**config.mk**
```make
export PLATFORM = ihp-sg13g2
export DESIGN_NAME = imem_boot_arbiter
export DESIGN_NICKNAME = d
export VERILOG_FILES = /design/src/rtl/imem_boot_arbiter.sv
export SDC_FILE = /design/constraint.sdc
export NUM_CORES = 1
export LEC_CHECK = 0
export BUFFER_PORTS_ARGS = -buffer_cell sg13g2_buf_2
export CORE_ASPECT_RATIO = 1.75
export CORE_MARGIN = 22
export CORE_UTILIZATION = 40
export DETAILED_ROUTE_END_ITERATION = 10
export PLACE_DENSITY = 0.84
export SKIP_CTS_REPAIR_TIMING = 1
export SYNTH_ARGS = -nofsm -noshare
export SYNTH_HDL_FRONTEND = slang
export SYNTH_SLANG_ARGS = --single-unit
```
**constraint.sdc**
```tcl
create_clock -name clk -period 2.5 [get_ports clk]
set_clock_uncertainty 0.1 [all_clocks]
set_input_delay 0.125 -clock clk [delete_from_list [all_inputs] [get_ports clk]]
set_output_delay 0.125 -clock clk [all_outputs]
set_load 0.02 [all_outputs]
```
**src/rtl/imem_boot_arbiter.sv**
```systemverilog
// -----------------------------------------------------------------------------
// imem_boot_arbiter
//
// Owns the single port of the instruction memory. The port is shared between
// the core fetch path and a program loader.
//
// After reset the block sits in LOAD. The core is held there while the loader
// fills memory. ld_done releases the core into RUN. In RUN, fetch normally wins
// the port. A loader write that is blocked for STARVE_MAX cycles takes the port
// for one cycle. ld_reload passes through a one-cycle QUIESCE, which lets an
// outstanding fetch response drain, and then returns to LOAD.
//
// Memory index is addr[31:2]. Addresses whose index is >= DEPTH are accepted.
// They never touch memory: a fetch returns instr=0 with fetch_fault, and a
// loader write is dropped and sets the sticky ld_err.
//
// Ports
//   clk, rst                  clock; asynchronous active-low reset
//   fetch_req/addr/ready      fetch request channel (ready = accepted this cycle)
//   fetch_valid/instr/fault   fetch response, one cycle after acceptance
//   ld_valid/addr/data/ready  loader write channel
//   ld_done, ld_reload        leave LOAD / re-enter LOAD (pulses)
//   ld_err, ld_count          sticky drop flag; accepted in-range write count
//   core_run                  core may execute
//   mem_we/addr/wdata/rdata   memory port (synchronous read, 1-cycle latency)
// -----------------------------------------------------------------------------
module imem_boot_arbiter #(
    parameter int DEPTH      = 1024,
    parameter int IDX_W      = $clog2(DEPTH),
    parameter int STARVE_MAX = 8
) (
    input  logic             clk,
    input  logic             rst,
    input  logic             fetch_req,
    input  logic [31:0]      fetch_addr,
    output logic             fetch_ready,
    output logic             fetch_valid,
    output logic [31:0]      fetch_instr,
    output logic             fetch_fault,
    input  logic             ld_valid,
    input  logic [31:0]      ld_addr,
    input  logic [31:0]      ld_data,
    output logic             ld_ready,
    input  logic             ld_done,
    input  logic             ld_reload,
    output logic             ld_err,
    output logic [IDX_W:0]   ld_count,
    output logic             core_run,
    output logic             mem_we,
    output logic [IDX_W-1:0] mem_addr,
    output logic [31:0]      mem_wdata,
    input  logic [31:0]      mem_rdata
);

    localparam int          SC_W    = $clog2(STARVE_MAX + 1);
    localparam int          CNT_W   = IDX_W + 1;
    localparam logic [29:0] DEPTH_W = 30'(DEPTH);
    localparam logic [CNT_W-1:0] CNT_MAX = CNT_W'(DEPTH);
    localparam logic [SC_W-1:0]  SC_MAX  = SC_W'(STARVE_MAX);

    typedef enum logic [1:0] {
        ST_LOAD,
        ST_RUN,
        ST_QUIESCE
    } state_t;

    state_t           state;
    state_t           state_nxt;
    logic [SC_W-1:0]  starve_cnt;
    logic             starve;
    logic             fetch_in_range;
    logic             ld_in_range;
    logic             ld_accept;
    logic             fv_q;         // a fetch was accepted last cycle
    logic             ff_q;         // ...and it was out of range
    logic [IDX_W-1:0] addr_q;       // last address driven, held while idle

    // The byte-offset bits are intentionally ignored. They are folded here so
    // that nothing appears undriven or unused.
    logic unused_ok;
    assign unused_ok = ^{fetch_addr[1:0], ld_addr[1:0]};

    assign fetch_in_range = fetch_addr[31:2] < DEPTH_W;
    assign ld_in_range    = ld_addr[31:2] < DEPTH_W;
    assign starve         = (starve_cnt == SC_MAX);

    // -------------------------------------------------------------------------
    // Next state and grants
    // -------------------------------------------------------------------------
    always_comb begin
        // NOTE: every output of this block gets a default before the case
        // statement, so no path can leave a signal unassigned and infer a latch.
        state_nxt   = state;
        fetch_ready = 1'b0;
        ld_ready    = 1'b0;
        core_run    = 1'b0;
        unique case (state)
            ST_LOAD: begin
                ld_ready = 1'b1;
                if (ld_done) state_nxt = ST_RUN;
            end
            ST_RUN: begin
                core_run = 1'b1;
                // A reload request blocks all grants in the cycle it arrives.
                if (ld_reload) begin
                    state_nxt = ST_QUIESCE;
                end else begin
                    fetch_ready = fetch_req & ~starve;
                    ld_ready    = ld_valid & (~fetch_req | starve);
                end
            end
            ST_QUIESCE: state_nxt = ST_LOAD;
            default:    state_nxt = ST_LOAD;
        endcase
    end

    assign ld_accept = ld_valid & ld_ready;

    // -------------------------------------------------------------------------
    // Memory port: at most one grant per cycle, so the mux has no conflict.
    // An out-of-range fetch does not move the address.
    // -------------------------------------------------------------------------
    always_comb begin
        mem_we    = ld_accept & ld_in_range;
        mem_wdata = mem_we ? ld_data : 32'h0;
        if (mem_we)
            mem_addr = ld_addr[IDX_W+1:2];
        else if (fetch_ready && fetch_in_range)
            mem_addr = fetch_addr[IDX_W+1:2];
        else
            mem_addr = addr_q;
    end

    // Response comes from the memory's registered read data. It is forced to 0
    // when the response is a fault or when no response is pending.
    assign fetch_valid = fv_q;
    assign fetch_fault = fv_q & ff_q;
    assign fetch_instr = (fv_q && !ff_q) ? mem_rdata : 32'h0;

    // -------------------------------------------------------------------------
    // State
    // -------------------------------------------------------------------------
    always_ff @(posedge clk or negedge rst) begin
        // NOTE: sequential state uses non-blocking assignments only. All
        // registers then update together at the edge, regardless of the order
        // in which the statements are written.
        if (!rst) begin
            state      <= ST_LOAD;
            starve_cnt <= '0;
            fv_q       <= 1'b0;
            ff_q       <= 1'b0;
            addr_q     <= '0;
            ld_err     <= 1'b0;
            ld_count   <= '0;
        end else begin
            state  <= state_nxt;
            fv_q   <= fetch_ready;
            ff_q   <= fetch_ready & ~fetch_in_range;
            addr_q <= mem_addr;

            if (ld_accept && !ld_in_range) ld_err <= 1'b1;

            // QUIESCE always exits to LOAD, so clearing here is the LOAD entry.
            if (state == ST_QUIESCE)
                ld_count <= '0;
            else if (mem_we && ld_count != CNT_MAX)
                ld_count <= ld_count + CNT_W'(1);

            if (ld_accept)
                starve_cnt <= '0;
            else if (state == ST_RUN && ld_valid && !starve)
                starve_cnt <= starve_cnt + SC_W'(1);
        end
    end

endmodule
```
==> flow_metrics.py, run 1 <==
metrics = {
    "run_status": {
        "status": "complete, no violations",
    },
    "clock_tree": {
        "clkSinkCount": 30,
        "clock-root-buffer": "buf_4",
        "htree_levels": 3,
        "clkTransAtPathRegs_ps": 40,
        "clockBufferDepth": 2,
        "clock_latency_ps": 210,
        "cts_buffers": 9,
        "cts_tree": "done",
    },
    "timing": {
        "setup_violations": 0,
        "maxSlewViolCount": 0,
        "timing.final.crit_share": 0.865,
        "hold_ws_ps": 12.8,
        "fin_tns_setup_ps": 0,
        "max-slew-margin-rel": 0.845,
        "period_minus_slack_ps": 2160,
        "worst_pin_slew_ps": 389,
        "max_freq_mhz": 462,
        "rsz0062_at_grt": "false",
        "drv_fanout": 0,
        "finalHoldViolations": 0,
    },
    "min_path": {
        "hp-class": "input port to asynchronous set/reset pin",
    },
    "die": {
        "dieArea_um2": 20100,
        "row_count": 33,
        "die_w_um": 117,
        "pin_count": 226,
        "n_tap_cell": 0,
        "die_h_um": 172,
        "initial_core_util": 0.411,
        "fp.coreArea_um2": 9100,
    },
    "synthesis": {
        "synth_nets": 375,
        "synth-main-ff-cell": "dfrbpq_1",
        "yosys_warnings": 1,
        "synth.area.top_cells": "dfrbpq_1, and2_1, mux2_1",
        "netlist_instances": 241,
        "synth.avg_cell_area_um2": 15.5,
        "yosys.cell_types.count": 30,
        "syn-cell-area_um2": 3740,
        "synth.ff_latch_count": 30,
        "yosysTopAreaCell": "dfrbpq_1",
        "yosysTopAreaCellShare": 0.393,
        "synthTopCellsByCount": "and2_1, dfrbpq_1, mux2_1, nand2_1, nor4_1",
        "yosysMostFrequentCell": "and2_1",
        "seq_area_frac_synth": 0.393,
    },
    "job": {
        "cap_violations": 0,
    },
    "placed_design": {
        "dp_hpwl_mm": 12.5,
        "place_congestion": 0.654,
        "port_buffers": 221,
    },
    "grt": {
        "grt_start_max_net_pins": 9,
        "grt_pass1_wl_mm": 19.3,
        "grt_pass1_vias": 2408,
        "grt_use_total": 0.0921,
        "antenna_found_initial": 0,
        "overflow": 0,
    },
    "detailed_routing": {
        "first_pass_iters": 5,
        "wire_per_inst_um": 28.7,
        "final_antenna_net_count": 0,
        "dr.first_iter.drc_count": 138,
        "drc": 0,
        "dr_total_vias": 2510,
        "vias_per_cell": 5.20,
        "wl_mm": 13.9,
    },
    "cells_and_area": {
        "nets": 617,
        "syn_to_final_growth_pct": 56.9,
        "diodes": 0,
        "drive_gt1_frac": 0.489,
    },
    "power": {
        "peakVddDrop_mv": 1.67,
        "p_leak_nw": 241,
        "power_density_nw_per_um2": 193,
    },
    "critical_path": {
        "crit_fanout": 8,
        "path_class": "flip-flop to output pin",
        "crit_start": "starve_cnt[1]",
        "r2r-end": "addr_q[9]",
        "arrival_ps": 1940,
        "crit_path_start_kind": "flip-flop",
        "worstReg2RegStart": "state[0]",
        "rrSetupSlack_ps": 710,
        "end_kind": "output pin",
        "rr_worst_depth": 6,
        "endpoint": "mem_wdata[13]",
        "worst_ep_required_time_ps": 2280,
    },
}
## routing by layer
metal   wire length, um  GRT usage
Metal5                0          0
Metal4              154          0
Metal2             8410      0.271
Metal3             5320      0.120
## cell type report
cell class / instances / area [um2]
clock buffers: 9 / 131
clock inverters: 2 / 10.9
fillers: 492 / 3230
inverters: 6 / 32.7
multi-input cells: 193 / 2040
flip-flops and latches: 30 / 1470
repair buffers: 243 / 2180
## sequential cells by signal (all words and copies together) (netlist names)
| register | count |
|---|---|
| ld_count | 11 |
| addr_q | 10 |
| starve_cnt | 4 |
| state | 2 |
| fetch_valid | 1 |
| ff_q | 1 |
| ld_err | 1 |
## worst max-delay path, stage by stage (launching register included)
cell	delay, ps
dfrbpq_1	220
or2_1	130
o21ai_1	210
a21oi_2	130
nor4_2	370
buf_1	260
buf_1	180
and2_1	120
buf_2	100
## report_power, final
part           switching [W]  internal, W
logic               0.000100     0.000105
registers          0.0000154     0.000674
clock network       0.000108     0.000134
## worst min path at each step
| stage | to | slack [ps] | depth (start not counted) | start |
|---|---|---|---|---|
| floorplan | state[1] | 110 | 1 | ld_reload |
| global placement | ld_err | 170 | 1 | ld_err |
| detailed placement | ld_err | 180 | 1 | ld_err |
| CTS | state[1] | -30 | 2 | ld_reload |
| global route | addr_q[9] | 2 | 1 | rst |
| finish | addr_q[9] | 10 | 1 | rst |
## per-stage QoR
| step | worst slack, ps | util | total power, W | instances | area [um2] |
|---|---|---|---|---|---|
| 6_report | 336 | 0.645 | 0.00114 | 483 | 5870 |
| 5_1_grt | 117 | 0.645 | 0.00118 | 483 | 5870 |
| 4_1_cts | 301 | 0.642 | 0.00114 | 481 | 5840 |
| 3_5_place_dp | 542 | 0.626 | 0.000898 | 470 | 5700 |
| 3_3_place_gp | 590 | 0.626 | 0.000892 | 470 | 5700 |
| 2_1_floorplan | 1000 | - | 0.000778 | 241 | 3740 |
## cell families after synthesis
| kind of cell | after synthesis | share of synthesized area |
|---|---|---|
| AO/OA/AOI/OAI | 24 | 0.0616 |
| buffers and inverters | 18 | 0.0611 |
| multiplexers | 23 | 0.113 |
| flip-flops | 30 | 0.393 |
| XOR/XNOR | 3 | 0.0116 |
| AND/OR/NAND/NOR | 143 | 0.360 |
## cell usage in the layout, fill, tap and decap left out
cell	Yosys	layout
xor2_1	3	3
or4_1	1	1
or3_1	3	3
a21oi_2	1	1
nor2b_1	6	6
buf_1	4	20
and2_1	71	71
nor3_1	1	1
a21o_1	2	2
mux2_2	3	3
inv_1	6	8
nor4_1	13	13
and4_1	3	3
nor4_2	1	1
nand2b_1	2	2
nand2_1	13	13
nand3b_1	3	3
nor2_1	11	11
nand4_1	3	3
nand2b_2	1	1
or2_1	2	2
a21oi_1	11	11
o21ai_1	10	10
buf_2	3	221
and3_1	1	1
dlygate4sd3_1	0	2
dfrbpq_1	30	30
nand3_1	8	8
buf_4	0	9
mux2_1	20	20
No activity file was read; power rests on OpenSTA's default activity.
==> run 2, diff against run 1 <==
CORE_MARGIN = not set   (was 22)
==> run 2 against run 1 <==
Net effect:
- total power up 0.14%
- first-iteration DRC count shrank 8.7%
- utilization up 0.61 points
- worst setup slack worse by 23 ps
- sequential share of layout area down 0.069 points
- highest routed layer unchanged
==> flow_metrics.py, run 2 (same netlist as run 1, synthesis figures left out) <==
metrics = {
    "cells_and_area": {
        "largestRegisters": "ld_count x11, addr_q x10, starve_cnt x4",
        "final_common_cell": "buf_2",
        "syn_to_final_growth_pct": 57.3,
        "final_cell_mix": "buf_2, and2_1, dfrbpq_1",
        "drive_gt1_frac": 0.491,
        "nets": 617,
        "largest_reg_flops": 11,
        "largest-register": "ld_count",
        "diodes": 0,
    },
    "timing": {
        "period_minus_slack_ps": 2190,
        "fin_tns_setup_ps": 0,
        "setup_violations": 0,
        "maxSlewViolCount": 0,
        "rsz0062_at_grt": "false",
        "finalHoldViolations": 0,
        "max-slew-margin-rel": 0.810,
        "timing.final.crit_share": 0.875,
        "drv_fanout": 0,
        "worst_pin_slew_ps": 477,
        "hold_ws_ps": 24.4,
        "max_freq_mhz": 457,
    },
    "grt": {
        "grt_pass1_wl_mm": 18.2,
        "antenna_found_initial": 0,
        "grt_pass1_vias": 2314,
        "overflow": 0,
        "grt_use_total": 0.0962,
        "grt_start_max_net_pins": 9,
    },
    "critical_path": {
        "crit_path_start_kind": "flip-flop",
        "path_delay_family": "simple AND/OR/NAND/NOR gates",
        "path_class": "flip-flop to output pin",
        "worst-path-buf-inv": 3,
        "crit_fanout": 8,
        "worstReg2RegStart": "starve_cnt[1]",
        "crit_slowest_cell": "nor4_2",
        "worst_ep_required_time_ps": 2280,
        "critPathMaxStageDelay_ps": 430,
        "crit_start": "starve_cnt[1]",
        "arrival_ps": 1960,
        "crit_chain": "or2_1 > o21ai_1 > a21oi_2 > nor4_2 > buf_4 > buf_1 > and2_1 > buf_2",
        "end_kind": "output pin",
    },
    "power": {
        "p_switching_w": 0.000224,
        "peakVddDrop_mv": 1.87,
        "combPwrFrac": 0.180,
        "clkPwrFrac": 0.214,
        "swShare": 0.197,
        "p_leak_nw": 239,
        "internal_power_w": 0.000913,
        "power_density_nw_per_um2": 193,
        "p_seq_frac": 0.607,
    },
    "die": {
        "row_count": 33,
        "die_h_um": 163,
        "n_tap_cell": 0,
        "initial_core_util": 0.414,
        "fp.coreArea_um2": 9040,
        "dieArea_um2": 17600,
        "die_w_um": 108,
        "pin_count": 226,
    },
    "run_status": {
        "status": "complete, no violations",
    },
    "clock_tree": {
        "clock_latency_ps": 210,
        "clkTransAtPathRegs_ps": 40,
        "clock-root-buffer": "buf_4",
        "htree_levels": 3,
        "clockBufferDepth": 2,
        "clkSinkCount": 30,
        "cts_tree": "done",
        "cts_buffers": 9,
    },
    "min_path": {
        "hp-class": "input port to flip-flop",
        "hp-start": "ld_addr[11]",
    },
    "detailed_routing": {
        "dr_total_vias": 2515,
        "wire_per_inst_um": 26.7,
        "dr.first_iter.drc_count": 126,
        "vias_per_cell": 5.21,
        "wl_mm": 12.9,
        "drc": 0,
        "first_pass_iters": 4,
        "final_antenna_net_count": 0,
    },
    "placed_design": {
        "port_buffers": 221,
        "dp_hpwl_mm": 11.4,
        "place_congestion": 0.619,
    },
    "job": {
        "cap_violations": 0,
    },
}
-- run 2: changes by cell type in the layout (fill, tap and decap cells not counted), sizes merged --
| cell | delta |
|---|---|
| dlygate4sd3 | +1 |
| buf | -1 |
-- run 2: metrics by stage --
stage                     cells  cell area, um2  utilization  setup WS [ps]  total power, W
after floorplan             241            3740            -           1000        0.000778
after global placement      469            5700        0.630            590        0.000891
after detailed placement    469            5700        0.630            538        0.000897
after CTS                   480            5840        0.646            301         0.00114
after global routing        483            5890        0.651           86.9         0.00118
final                       483            5890        0.651            313         0.00114
-- run 2: power by group through the flow --
stage | logic (W) | registers [W] | clock network (W)
after floorplan | 0.0000840 | 0.000694 | 0
after global placement | 0.000196 | 0.000695 | 0
after detailed placement | 0.000200 | 0.000696 | 0
after CTS | 0.000201 | 0.000690 | 0.000247
after global routing | 0.000222 | 0.000692 | 0.000268
final | 0.000205 | 0.000690 | 0.000243
-- run 2: metal layers --
layer / vias up / GRT usage / wire (um)
Metal1: 1331 / - / -
Metal2: 1128 / 0.275 / 7470
Metal3: 56 / 0.132 / 5140
Metal4: 0 / 0 / 275
Metal5: - / 0 / 0
-- run 2: cell type report --
| type | instances | area (um2) |
|---|---|---|
| repair buffers | 243 | 2200 |
| clock inverters | 2 | 10.9 |
| clock buffers | 9 | 131 |
| fillers | 484 | 3150 |
| multi-input cells | 193 | 2040 |
| inverters | 6 | 32.7 |
| flip-flops and latches | 30 | 1470 |
-- run 2: final timing paths --
kind                                       to  slack, ps  depth (start not counted)
worst max-delay path            mem_wdata[20]        310                          8
worst min-delay path                addr_q[9]         20                          2
worst max register to register      addr_q[1]        700                          6
worst min register to register         ld_err        200                          1
max in group asynchronous       starve_cnt[3]       1730                          3
min in group asynchronous           addr_q[0]         30                          1
-- run 2: worst reg2reg max path: stages (launching register included) --
cell,delay (ps)
dfrbpq_1,220
or2_1,140
o21ai_1,210
a21oi_2,130
nor4_2,440
buf_4,260
mux2_2,190
==> run 3, diff against run 2 <==
CORE_UTILIZATION = 35   (was 40)
PLACE_DENSITY = 0.78   (was 0.84)
clock period = 1.8 ns   (was 2.5 ns; I/O delays follow)
==> run 3 against run 2 <==
Net effect:
- routed wire length increased by 5.9%
- non-clock buffer count grew 26
- clock power rose by 41%
- sequential power is 38% higher
- die area is 10% higher
- clock-buffer cell count unchanged
- critical endpoint is now mem_wdata[28]
- first-iteration DRC count decreased by 13%
- register-to-register slack lost 340 ps
- largest power group unchanged
- flip-flop and latch count is the same
==> flow_metrics.py, run 3 (same netlist as run 1, synthesis figures left out) <==
metrics = {
    "timing": {
        "timing.final.crit_share": 0.955,
        "setup_violations": 0,
        "max-slew-margin-rel": 0.898,
        "fin_tns_setup_ps": 0,
        "finalHoldViolations": 0,
        "worst_pin_slew_ps": 255,
        "max_freq_mhz": 582,
        "period_minus_slack_ps": 1720,
        "drv_fanout": 0,
        "setup_ws_ps": 80.7,
        "maxSlewViolCount": 0,
    },
    "placed_design": {
        "port_buffers": 221,
        "place_ws_ps": 109,
        "place_congestion": 0.617,
        "dp_hpwl_mm": 11.5,
        "placed_area_um2": 5750,
    },
    "cells_and_area": {
        "ff_latch_area_um2": 1480,
        "final_cell_mix": "buf_2, and2_1, dfrbpq_1",
        "syn_to_final_growth_pct": 68.1,
        "drive_gt1_frac": 0.489,
        "final_common_cell": "buf_2",
        "largestRegisters": "ld_count x11, addr_q x10, starve_cnt x4",
        "nets": 643,
        "largest-register": "ld_count",
        "finalInstanceArea_um2": 6290,
        "fillers": 569,
        "multi_input_area_um2": 2060,
        "largest_reg_flops": 11,
        "diodes": 0,
    },
    "detailed_routing": {
        "first_pass_iters": 4,
        "wire_per_inst_um": 26.8,
        "wl_metal3_mm": 5.19,
        "final_antenna_net_count": 0,
        "wl_mm": 13.6,
        "dr_total_vias": 2634,
        "dr_wl_metal4_um": 208,
        "drc": 0,
        "vias_per_cell": 5.17,
        "wl_metal2_mm": 8.24,
        "dr.first_iter.drc_count": 109,
    },
    "critical_path": {
        "crit_slowest_cell": "dfrbpq_2",
        "worstReg2RegStart": "starve_cnt[2]",
        "arrival_ps": 1530,
        "crit_path_start_kind": "flip-flop",
        "crit_start": "starve_cnt[1]",
        "end_kind": "output pin",
        "r2r-end": "ld_count[3]",
        "rrSetupSlack_ps": 360,
        "crit_chain": "or2_1 > o21ai_1 > a21oi_2 > nor4_2 > buf_8 > buf_4 > buf_1 > and2_1 > buf_2",
        "worst_ep_required_time_ps": 1610,
        "path_class": "flip-flop to output pin",
        "rr_worst_depth": 7,
        "endpoint": "mem_wdata[28]",
        "crit_fanout": 8,
        "critPathMaxStageDelay_ps": 190,
    },
    "job": {
        "cap_violations": 0,
    },
    "grt": {
        "grt_start_max_net_pins": 9,
        "grt_use_total": 0.0868,
        "antenna_found_initial": 0,
        "grt_pass1_vias": 2446,
        "overflow": 0,
        "grt_pass1_wl_mm": 18.2,
    },
    "clock_tree": {
        "cts_tree": "done",
        "clock_latency_ps": 220,
        "clkTransAtPathRegs_ps": 40,
        "clock-root-buffer": "buf_4",
        "htree_levels": 3,
        "clockBufferDepth": 2,
        "cts_buffers": 9,
        "clkSinkCount": 30,
    },
    "die": {
        "n_tap_cell": 0,
        "die_h_um": 172,
        "fp.coreArea_um2": 10300,
        "initial_core_util": 0.364,
        "dieArea_um2": 19400,
        "die_w_um": 113,
        "row_count": 35,
        "pin_count": 226,
    },
    "power": {
        "clkPwrFrac": 0.211,
        "p_switching_w": 0.000326,
        "peakVddDrop_mv": 2.80,
        "p_leak_nw": 296,
        "internal_power_w": 0.00129,
        "combPwrFrac": 0.201,
        "power_density_nw_per_um2": 257,
        "p_seq_frac": 0.587,
        "swShare": 0.201,
    },
    "run_status": {
        "status": "complete, no violations",
    },
    "min_path": {
        "hp-class": "input port to flip-flop",
    },
}
run 3: area by class of cell:
type,instances,share of cell area
flip-flops and latches,30,0.234
multi-input cells,193,0.327
repair buffers,269,0.411
clock inverters,2,0.00173
clock buffers,9,0.0208
inverters,6,0.00519
run 3: worst max-delay path, delay by kind of cell, from the launching register on:
| kind | cells | cell delay, ps |
|---|---|---|
| buf+inv | 4 | 440 |
| simple gates | 3 | 400 |
| flops | 1 | 190 |
| compound gates | 2 | 270 |
run 3: worst min path at each step:
stage                end          start  cells past startpoint
6_report       addr_q[5]  fetch_addr[7]                      3
2_1_floorplan   state[1]      ld_reload                      1
5_1_grt        addr_q[0]  fetch_addr[2]                      3
3_3_place_gp    state[1]      ld_reload                      2
4_1_cts         state[1]      ld_reload                      2
3_5_place_dp    state[1]      ld_reload                      2
run 3: routing by layer:
metal,track usage,part of all wire,vias up
Metal5,0,0,-
Metal4,0,0.015,0
Metal1,-,-,1383
Metal2,0.253,0.60,1204
Metal3,0.111,0.38,47
run 3: power by group through the flow:
stage | sequential, W | combinational, W | clock, W
after global placement | 0.000960 | 0.000281 | 0
after global routing | 0.000951 | 0.000351 | 0.000381
after floorplan | 0.000963 | 0.000117 | 0
after detailed placement | 0.000963 | 0.000288 | 0
final | 0.000951 | 0.000325 | 0.000342
after CTS | 0.000953 | 0.000289 | 0.000350
run 3: through the flow:
step	utilization	total power [W]	std cells	hold slack [ps]
3_3_place_gp	0.559	0.00124	474	163
5_1_grt	0.611	0.00168	509	62.9
2_1_floorplan	-	0.00108	241	76.5
4_1_cts	0.573	0.00159	485	-69.4
6_report	0.611	0.00162	509	79.1
3_5_place_dp	0.559	0.00125	474	162
